### src/rtl/alu_flag_unit.sv
// Registered N/Z/C/B/V status flags for the RV32I ALU, plus sticky carry/overflow
// bits and a saturating overflow-event counter for the debug status register.
module alu_flag_unit #(
  parameter int unsigned WIDTH = 32,
  parameter int unsigned CNT_W = 16
) (
  input  logic             clk,
  input  logic             rst_n,
  input  logic             i_valid,
  input  logic [3:0]       alu_sel,
  input  logic [WIDTH-1:0] i_a,
  input  logic [WIDTH-1:0] i_b,
  input  logic [WIDTH-1:0] i_result,
  input  logic             i_sticky_clr,
  input  logic             i_cnt_clr,
  output logic             o_valid,
  output logic             negative,
  output logic             zero,
  output logic             borrow,
  output logic             carry_out,
  output logic             overflow,
  output logic             sticky_carry,
  output logic             sticky_ovf,
  output logic [CNT_W-1:0] ovf_count,
  output logic             cnt_sat
);

  localparam int unsigned M = WIDTH - 1;

  typedef enum logic [3:0] {
    OP_ADD = 4'b0000,
    OP_SUB = 4'b1000
  } alu_op_e;

  logic [WIDTH:0]   sum, diff;
  logic             n_c, z_c, b_c, c_c, v_c;
  logic             valid_q;
  logic             neg_q, zero_q, borrow_q, carry_q, ovf_q;
  logic             neg_d, zero_d, borrow_d, carry_d, ovf_d;
  logic             sticky_c_q, sticky_c_d, sticky_v_q, sticky_v_d;
  logic [CNT_W-1:0] cnt_q, cnt_d, cnt_base;

  assign sum  = {1'b0, i_a} + {1'b0, i_b};
  assign diff = {1'b0, i_a} - {1'b0, i_b};

  always_comb begin
    n_c = 1'b0;
    b_c = 1'b0;
    c_c = 1'b0;
    v_c = 1'b0;
    z_c = (i_result == '0);
    case (alu_sel)
      OP_ADD: begin
        n_c = i_result[M];
        c_c = sum[WIDTH];
        v_c = (i_a[M] == i_b[M]) && (i_result[M] != i_a[M]);
      end
      OP_SUB: begin
        n_c = i_result[M];
        // The borrow out of the widened difference is exactly unsigned a < b.
        b_c = diff[WIDTH];
        v_c = (i_a[M] != i_b[M]) && (i_result[M] != i_a[M]);
      end
      default: ;
    endcase
  end

  always_comb begin
    neg_d    = neg_q;
    zero_d   = zero_q;
    borrow_d = borrow_q;
    carry_d  = carry_q;
    ovf_d    = ovf_q;
    if (i_valid) begin
      neg_d    = n_c;
      zero_d   = z_c;
      borrow_d = b_c;
      carry_d  = c_c;
      ovf_d    = v_c;
    end
  end

  // Clear is applied first so that a same-cycle setting capture wins.
  always_comb begin
    sticky_c_d = (sticky_c_q && !i_sticky_clr) || (i_valid && c_c);
    sticky_v_d = (sticky_v_q && !i_sticky_clr) || (i_valid && v_c);
    cnt_base   = i_cnt_clr ? '0 : cnt_q;
    cnt_d      = cnt_base;
    if (i_valid && v_c && (cnt_base != '1)) begin
      cnt_d = cnt_base + 1'b1;
    end
  end

  always_ff @(posedge clk or negedge rst_n) begin
    if (!rst_n) begin
      valid_q    <= 1'b0;
      neg_q      <= 1'b0;
      zero_q     <= 1'b0;
      borrow_q   <= 1'b0;
      carry_q    <= 1'b0;
      ovf_q      <= 1'b0;
      sticky_c_q <= 1'b0;
      sticky_v_q <= 1'b0;
      cnt_q      <= '0;
    end else begin
      valid_q    <= i_valid;
      neg_q      <= neg_d;
      zero_q     <= zero_d;
      borrow_q   <= borrow_d;
      carry_q    <= carry_d;
      ovf_q      <= ovf_d;
      sticky_c_q <= sticky_c_d;
      sticky_v_q <= sticky_v_d;
      cnt_q      <= cnt_d;
    end
  end

  assign o_valid      = valid_q;
  assign negative     = neg_q;
  assign zero         = zero_q;
  assign borrow       = borrow_q;
  assign carry_out    = carry_q;
  assign overflow     = ovf_q;
  assign sticky_carry = sticky_c_q;
  assign sticky_ovf   = sticky_v_q;
  assign ovf_count    = cnt_q;
  assign cnt_sat      = &cnt_q;

endmodule

### config.mk
export PLATFORM = asap7
export DESIGN_NAME = alu_flag_unit
export DESIGN_NICKNAME = d
export VERILOG_FILES = /design/src/rtl/alu_flag_unit.sv
export SDC_FILE = /design/constraint.sdc
export NUM_CORES = 1
export LEC_CHECK = 0
export BUFFER_PORTS_ARGS = -buffer_cell BUFx2_ASAP7_75t_R
export CORE_ASPECT_RATIO = 1.5
export CORE_MARGIN = 1
export CORE_UTILIZATION = 35
export CORNER = TC
export CTS_BUF_LIST = BUFx4_ASAP7_75t_R BUFx8_ASAP7_75t_R
export DETAILED_ROUTE_END_ITERATION = 16
export RECOVER_POWER = 50
export SYNTH_ARGS = -nofsm -noshare
export SYNTH_HDL_FRONTEND = slang
export SYNTH_SLANG_ARGS = --single-unit
### constraint.sdc
# times in ps, capacitances in fF
create_clock -name clk -period 390 [get_ports clk]
set_clock_uncertainty 20 [all_clocks]
set_input_delay 19.5 -clock clk [delete_from_list [all_inputs] [get_ports clk]]
set_output_delay 19.5 -clock clk [all_outputs]
set_load 3 [all_outputs]
==> results.cfg, run 1 <==
[setup_path]
critical_path.startpoint = ovf_count[2]
endpoint_kind = flop
worst_r2r_path_depth = 6
path_class = flop to flop
cpMostUsedCell = OR4x1
worst-path-max-fanout = 10
crit-reg2reg-launch = ovf_count[2]
r2r_end = ovf_count[3]
crit_chain = OR5x1, OR4x1, NAND3x2, OR4x1, XNOR2x2, NOR2x1
timing.critical_path.arrival_ps = 369
r2r_slack_ps = 42
worstSetupStartpointType = flop
timing.critical_path.slowest_stage_cell = DFFASRHQNx1
critical_path_required_ps = 412
cp_slowest_stage_delay_ps = 78

[power_and_ir_drop]
power.density_cell_area_nw_per_um2 = 3030
power.ir.vdd_worst_uv = 934
power_leakage_nw = 42.9

[floorplanning]
die-area_sq_um = 164
core_region_area_sq_um = 113
floorplan.initialDensity = 0.359
die_width_microns = 10.8
die_height_microns = 15.2
fp-row-count = 48
floorplan.io_pins = 130

[logic_synthesis]
ys_top_cells_by_count = 59 x INVx1, 30 x XOR2x2, 24 x DFFASRHQNx1
syn_inst = 331
ys_dominant_reg_cell = DFFASRHQNx1
ys_async_sr_fraction = 1.00
synth.distinct_cells = 42
synth.largest_area_cell = DFFASRHQNx1
syn_area_sq_um = 40.7
synth_seq_area_share = 0.223
synthTopCellsByArea = DFFASRHQNx1 22%, XOR2x2 12%, INVx1 6.3%
yosys.cell_count.top_type = INVx1
postSynthRegisterBits = 24
synthDominantCellAreaShare = 0.223
syn_area_per_cell_sq_um = 0.123
synth-warning-count = 1

[route]
route.m3.wl_microns = 526
detail_route.wirelength_microns = 996
first_iter_violations = 68
post_drt_wl_per_cell_microns = 1.64
m4_wirelength_microns = 80
routedLengthm2_microns = 306
num_vias = 3719
antenna_violating_nets_left = 0
drt_pre_antenna_iters = 3
drc = 0
vias_per_cell = 6.14

[timing]
setup_total_negative_slack_ps = 0
timing.fmax_mhz = 2880
relSlewSlack = 0.663
slew_viol_final = 0
report.final.hold_viol_count = 0
fin_worst_hold_slack_ps = 1.04
ratio_of_final_minimum_period_to_clock_period = 0.892
grt_setup_unrepaired = no
worstMarginPinSlew_ps = 108
setup_viol = 0
min_tclk_post_route_ps = 348

[cells_and_area]
post_route_cells_drive_above_1_share = 0.524
area.growth.synth_to_final_pct = 37.4
nNetsFinal = 616
antennaDiodeCount = 0
fillerInstances = 711

[placed_design]
io_buffers = 129
place_congestion = 0.544
dp_hpwl_microns = 875

[cts]
post_cts_resize_count = 0
cts_tree = done
worst_skew_pair_latency_ps = 55
cts_hold_repair.buffers = 22
path_clk_slew_ps = 27
clock_tree.buffer_depth = 2
cts-htree-levels = 1
cts_made_buffers = 3
post_cts.repair.setup_buffers = 0
cts.root.buffer_cell = BUFx4
clock-sinks = 24

[global_routing]
gr-usage-all-layers = 0.0744
grt_pass1_vias = 3766
grt_pass1_wl_microns = 1610
gr-total-overflow = 0
grt_use_m2 = 0.133
grt_util_m4 = 0.0233
busiest_layer = M3
grt_start_max_net_pins = 25
groute.layer.m3.usage = 0.167

[status]
run_status = completed

[hold_path]
worstHoldPathType = input port to async pin

[run]
drv.max_cap_violation_count = 0
[stage by stage]
step                setup WS (ps)  instance area [sq um]   util   power, W  std cells
finish                       42.2                   56.0  0.494   0.000169        606
global route                 33.0                   56.0  0.494   0.000176        606
CTS                          42.7                   56.0  0.494   0.000170        606
detailed placement           41.9                   54.0  0.476   0.000129        580
global placement             43.9                   54.0  0.476   0.000128        580
floorplan                    54.0                   41.7      -  0.0000952        354
[cell type report]
class,instances,area (sq um),area share
tap,96,2.80,0.0500
timing repair buffer,155,11.4,0.203
sequential,24,9.10,0.163
tie,24,1.05,0.0188
inverter,61,2.70,0.0482
clock buffer,3,0.306,0.00547
multi-input combinational,242,28.6,0.511
clock inverter,1,0.0729,0.00130
[cells by family (layout without fill, tap and decap cells)]
logic type | count (synthesis) | in the layout | synth area share
other | 1 | 24 | 0.00107
flip-flops | 24 | 24 | 0.223
buffers and inverters | 64 | 220 | 0.0737
adder cells (fa/ha/maj) | 12 | 12 | 0.0387
AO/OA/AOI/OAI | 74 | 74 | 0.228
AND/OR/NAND/NOR | 119 | 119 | 0.290
XOR/XNOR | 37 | 37 | 0.146
[placed cells by master (no fill, tap or decap), drive strengths merged, types with 4 or more instances in the layout]
cell       netlist  routed
BUF              3     158
INV             61      62
XOR2            30      30
DFFASRHQN       24      24
TIEHI            1      24
OR4             20      20
AO21            17      17
OR2             14      14
AND2            14      14
AND3            12      12
MAJ             12      12
OR5             11      11
NOR2            11      11
NAND2           11      11
AND4            11      11
OR3             10      10
OA21             9       9
OAI21            8       8
OA211            8       8
XNOR2            7       7
AO221            6       6
AO32             5       5
AO22             4       4
[registers in the layout, summed over array words and instances, names as in the netlist]
register and count:
sticky_ovf 1, zero 1, overflow 1, o_valid 1, sticky_carry 1, borrow 1
ovf_count 16, carry_out 1, negative 1
[routing by layer]
layer / vias up / share of wire
M1: 1526 / -
M2: 1938 / 0.31
M3: 180 / 0.53
M4: 75 / 0.080
M5: 0 / 0.082
M6: 0 / 0
M7: - / 0
[worst max-delay path by stage]
stage / endpoint
final: ovf_count[3]
after global routing: ovf_count[3]
after CTS: ovf_count[3]
after detailed placement: ovf_count[3]
after global placement: ovf_count[3]
after floorplan: ovf_count[3]
[worst max-delay path, delay by kind of cell, from the launching register on]
kind,cells,cell delay [ps]
xor+xnor,1,37
simple gates,5,196
flops,1,78
[report_power, final]
group          switching (W)   total, W  internal (W)
Sequential       0.000000436  0.0000415     0.0000411
Clock              0.0000242  0.0000394     0.0000151
Combinational      0.0000402  0.0000885     0.0000483
Power figures use the tool's default switching activity.
==> inputs of run 2 (changes only) <==
CORE_UTILIZATION = 48   (was 35)
MAX_ROUTING_LAYER = M5   (was unset)
PLACE_DENSITY = 0.79   (was unset)
RECOVER_POWER = unset   (was 50)
==> results.cfg, run 2 (synthesis results as in run 1) <==
[status]
run_status = completed

[cells_and_area]
nNetsFinal = 614
layout_commonest_cell = BUFx2
finalNonFillerCells = 590
layout_common_cells = 151 x BUFx2, 59 x INVx1, 30 x XOR2x2, 24 x DFFASRHQNx1, 24 x TIEHIx1
fillerInstances = 480
largest_register_ffs = 16
antennaDiodeCount = 0
post_route_cells_drive_above_1_share = 0.524
area.growth.synth_to_final_pct = 36.2
postLayoutCellArea_sq_um = 55.5

[cts]
cts_tree = done
post_cts_resize_count = 0
worst_skew_pair_latency_ps = 54
clock_tree.buffer_depth = 2
cts.root.buffer_cell = BUFx4
post_cts.repair.setup_buffers = 0
cts-htree-levels = 1
cts_made_buffers = 3
clock-sinks = 24
path_clk_slew_ps = 25

[setup_path]
worst_r2r_path_depth = 6
r2r_slack_ps = 41
critical_path_required_ps = 410
worst-path-max-fanout = 10
critical_path.startpoint = ovf_count[2]
endpoint_kind = flop
worstSetupStartpointType = flop
crit-reg2reg-launch = ovf_count[2]
timing.critical_path.arrival_ps = 369
path_class = flop to flop

[floorplanning]
floorplan.initialDensity = 0.494
core_region_area_sq_um = 82.5
die_width_microns = 9.52
die-area_sq_um = 126
die_height_microns = 13.3
fp-row-count = 41
floorplan.io_pins = 130

[power_and_ir_drop]
power_leakage_nw = 42.8
power.ir.vdd_worst_uv = 1090
power.density_cell_area_nw_per_um2 = 3140

[timing]
grt_setup_unrepaired = no
relSlewSlack = 0.681
setup_total_negative_slack_ps = 0
fin_worst_hold_slack_ps = 2.54
ratio_of_final_minimum_period_to_clock_period = 0.895
setup_viol = 0
slew_viol_final = 0
timing.fmax_mhz = 2860
report.final.hold_viol_count = 0
min_tclk_post_route_ps = 349
worstMarginPinSlew_ps = 102

[route]
first_iter_violations = 33
num_vias = 3715
antenna_violating_nets_left = 0
drt_pre_antenna_iters = 4
drc = 0
detail_route.wirelength_microns = 964
post_drt_wl_per_cell_microns = 1.63
vias_per_cell = 6.30

[global_routing]
gr-usage-all-layers = 0.123
gr-total-overflow = 0
grt_pass1_wl_microns = 1630
grt_pass1_vias = 3900
grt_start_max_net_pins = 25

[run]
drv.max_cap_violation_count = 0

[placed_design]
dp_hpwl_microns = 854
io_buffers = 129
placed_area_sq_um = 53.4
place_congestion = 0.619
dp.cells = 564

[hold_path]
worstHoldPathType = input port to async pin
[run 2: cell types whose count changed in the layout (fill, tap and decap cells not counted), sizes merged]
| cell | delta |
|---|---|
| BUF | -1 |
| INV | -1 |
[run 2: cell type report]
class,instances,area (sq um),share of cell area
Clock buffer,4,0.481,0.00867
Inverter,61,2.70,0.0486
Multi-Input combinational cell,242,28.6,0.515
Sequential cell,24,9.10,0.164
Tap cell,82,2.39,0.0431
Tie cell,24,1.05,0.0189
Timing Repair Buffer,153,11.2,0.202
[run 2: final timing paths]
kind                            endpoint
max                         ovf_count[3]
min                        ovf_count[11]
max reg2reg                 ovf_count[3]
min reg2reg                     overflow
max in group asynchronous   ovf_count[7]
min in group clk                negative
[run 2: metrics by stage]
| stage | total power, W | worst slack, ps | utilization |
|---|---|---|---|
| floorplan | 0.0000952 | 54.0 | - |
| global placement | 0.000127 | 47.1 | 0.647 |
| detailed placement | 0.000128 | 43.8 | 0.647 |
| CTS | 0.000175 | 44.3 | 0.673 |
| global route | 0.000181 | 34.1 | 0.673 |
| finish | 0.000174 | 41.0 | 0.673 |
[run 2: worst max-delay path, cell delays in order, from the launching register on]
cell and delay (ps):
DFFASRHQNx1 78, OR5x1 71, OR4x1 51, NAND3x2 35, OR4x1 30, XNOR2x2 37, NOR2x1 10
[run 2: per-layer routing]
layer / part of all wire / vias to the layer above / global-route usage / wire, microns
M5: 0.079 / 0 / 0.0452 / 76
M7: 0 / - / - / 0
M6: 0 / 0 / - / 0
M4: 0.078 / 76 / 0.0174 / 75
M2: 0.31 / 1896 / 0.180 / 300
M3: 0.53 / 221 / 0.213 / 512
M1: - / 1522 / - / -
[run 2: where the power goes]
group | total, W | internal, W | switching [W]
logic | 0.0000883 | 0.0000482 | 0.0000401
registers | 0.0000415 | 0.0000411 | 0.000000430
clock network | 0.0000445 | 0.0000226 | 0.0000219
total | 0.000174 | 0.000112 | 0.0000625
[run 2: timing repair]
item                                   in CTS  in global routing
endpoints found under the hold margin      33                  0
hold buffers                               22                  0
setup endpoints to repair                   0                  0
==> inputs of run 3 (changes only) <==
ABC_AREA = 1   (was unset)
PLACE_DENSITY = 0.78   (was 0.79)
clock period = 440 ps   (was 390 ps; I/O delays follow)
==> results.cfg, run 3 <==
[status]
run_status = finished with violations
violations_in_the_final_reports = hold timing

[floorplanning]
die_height_microns = 13.9
die-area_sq_um = 138
core_region_area_sq_um = 91.5
floorplan.initialDensity = 0.495
floorplan.io_pins = 130
die_width_microns = 9.93
fp-row-count = 43

[setup_path]
worst-path-max-fanout = 8
path_class = flop to flop
timing.critical_path.arrival_ps = 328
endpoint_kind = flop
critical_path_required_ps = 457
worstSetupStartpointType = flop

[timing]
timing.fmax_mhz = 3220
fin_worst_hold_slack_ps = -0.195
grt_setup_unrepaired = no
report.final.hold_viol_count = 1
ratio_of_final_minimum_period_to_clock_period = 0.706
worstMarginPinSlew_ps = 103
setup_viol = 0
setup_total_negative_slack_ps = 0
slew_viol_final = 0
min_tclk_post_route_ps = 311
relSlewSlack = 0.679

[global_routing]
gr-usage-all-layers = 0.112
grt_pass1_wl_microns = 1610
gr-total-overflow = 0
grt_pass1_vias = 3984
grt_start_max_net_pins = 25

[cts]
post_cts.repair.setup_buffers = 0
path_clk_slew_ps = 28
post_cts_resize_count = 0
cts_tree = done
clock_tree.buffer_depth = 2
cts_made_buffers = 3
clock-sinks = 24
cts.root.buffer_cell = BUFx4
worst_skew_pair_latency_ps = 55
cts-htree-levels = 1

[logic_synthesis]
syn_area_per_cell_sq_um = 0.115
synthDominantCellAreaShare = 0.201
synthTopCellsByArea = DFFASRHQNx1 20%, NAND2x1 12%, XOR2x2 11%
ys_async_sr_fraction = 1.00
ys_top_cells_by_count = 83 x INVx1, 61 x NAND2x1, 38 x NOR2x1
ys_dominant_reg_cell = DFFASRHQNx1
yosys.cell_count.top_type = INVx1
syn_inst = 394
postSynthRegisterBits = 24
synth_seq_area_share = 0.201
syn_area_sq_um = 45.3
synth-warning-count = 1
synth.largest_area_cell = DFFASRHQNx1
synth.distinct_cells = 38

[placed_design]
io_buffers = 129
place_congestion = 0.614
placed_area_sq_um = 58.0
dp_hpwl_microns = 877

[route]
post_drt_wl_per_cell_microns = 1.45
route.m3.wl_microns = 523
drc = 0
routedLengthm2_microns = 268
m4_wirelength_microns = 78
first_iter_violations = 22
drt_pre_antenna_iters = 2
antenna_violating_nets_left = 0
detail_route.wirelength_microns = 948
vias_per_cell = 5.74
num_vias = 3755

[cells_and_area]
largest_register_ffs = 16
multi_input_comb_area_sq_um = 32.0
nNetsFinal = 674
layout_common_cells = 149 x BUFx2, 83 x INVx1, 61 x NAND2x1, 38 x NOR2x1, 30 x XOR2x2
fillerInstances = 517
area.sequential_sq_um = 9.10
area.growth.synth_to_final_pct = 32.0
antennaDiodeCount = 0
post_route_cells_drive_above_1_share = 0.433
layout_commonest_cell = BUFx2
postLayoutCellArea_sq_um = 59.8

[power_and_ir_drop]
power.ir.vdd_worst_uv = 950
power.density_cell_area_nw_per_um2 = 2650
power_leakage_nw = 44.2

[run]
drv.max_cap_violation_count = 0

[hold_path]
worstHoldPathType = input port to flop
-- run 3: changes by cell type after synthesis, sizes merged, moves of 12 or more --
cell,previous run,this run
NAND2,11,65
AOI21,3,15
NOR2,11,44
AO21,17,4
OAI21,8,26
INV,61,86
-- run 3: per-stage QoR --
| step | hold WS, ps | power (W) | std cells | setup WS (ps) | util |
|---|---|---|---|---|---|
| 2_1_floorplan | -19.2 | 0.0000950 | 417 | 144 | - |
| 3_3_place_gp | 12.7 | 0.000123 | 630 | 127 | 0.633 |
| 3_5_place_dp | 13.0 | 0.000124 | 630 | 122 | 0.633 |
| 4_1_cts | 0.304 | 0.000160 | 654 | 131 | 0.654 |
| 5_1_grt | 0.796 | 0.000166 | 654 | 123 | 0.654 |
| 6_report | -0.195 | 0.000159 | 654 | 129 | 0.654 |
-- run 3: power breakdown --
part,internal [W],switching [W]
registers,0.0000365,0.000000275
logic,0.0000425,0.0000455
clock network,0.0000134,0.0000205
-- run 3: final cells by class --
type	instances	area share
inverter	86	0.0651
tap	86	0.0419
multi-input combinational	281	0.535
sequential	24	0.152
timing repair buffer	149	0.182
tie	24	0.0175
clock buffer	3	0.00512
clock inverter	1	0.00122
-- run 3: worst paths after layout --
| check | startpoint | cells after the start | slack, ps | end |
|---|---|---|---|---|
| setup / recovery | ovf_count[1] | 8 | 129 | ovf_count[14] |
| hold / removal | alu_sel[3] | 5 | -0.2 | carry_out |
| setup reg to reg | ovf_count[1] | 8 | 129 | ovf_count[14] |
| hold reg to reg | sticky_carry | 3 | 49 | sticky_carry |
| max in group asynchronous | rst_n | 4 | 368 | ovf_count[9] |
| min in group asynchronous | rst_n | 4 | 5 | ovf_count[6] |
-- run 3: logic make-up (layout without fill, tap and decap cells) --
family          count (synthesis)  in the layout  synth area share
simple gates                  163            163             0.357
buf+inv                        88            239            0.0917
compound gates                 55             55             0.141
xor+xnor                       40             40             0.142
flops                          24             24             0.201
fa+ha+maj                      23             23            0.0666
other cells                     1             24          0.000965
-- run 3: metal layers --
metal  up-vias  GRT usage  part of all wire
M4          82     0.0254             0.082
M6           0          -                 0
M2        1921      0.142              0.28
M7           -          -                 0
M5           0     0.0420             0.081
M1        1560          -                 -
M3         192      0.204              0.55
-- run 3: timing repair --
| action | in CTS | in global routing |
|---|---|---|
| hold endpoints to repair | 32 | 0 |
| hold buffers | 20 | 0 |
| setup endpoints to repair | 0 | 0 |
-- run 3: critical path, cell delays in order, from the launching register on --
cell	delay, ps
DFFASRHQNx1	86
INVx8	12
AND2x4	23
NAND2x2	18
NOR2x2	24
NAND2x2	23
NAND2x2	24
OR4x1	48
NAND2x2	12
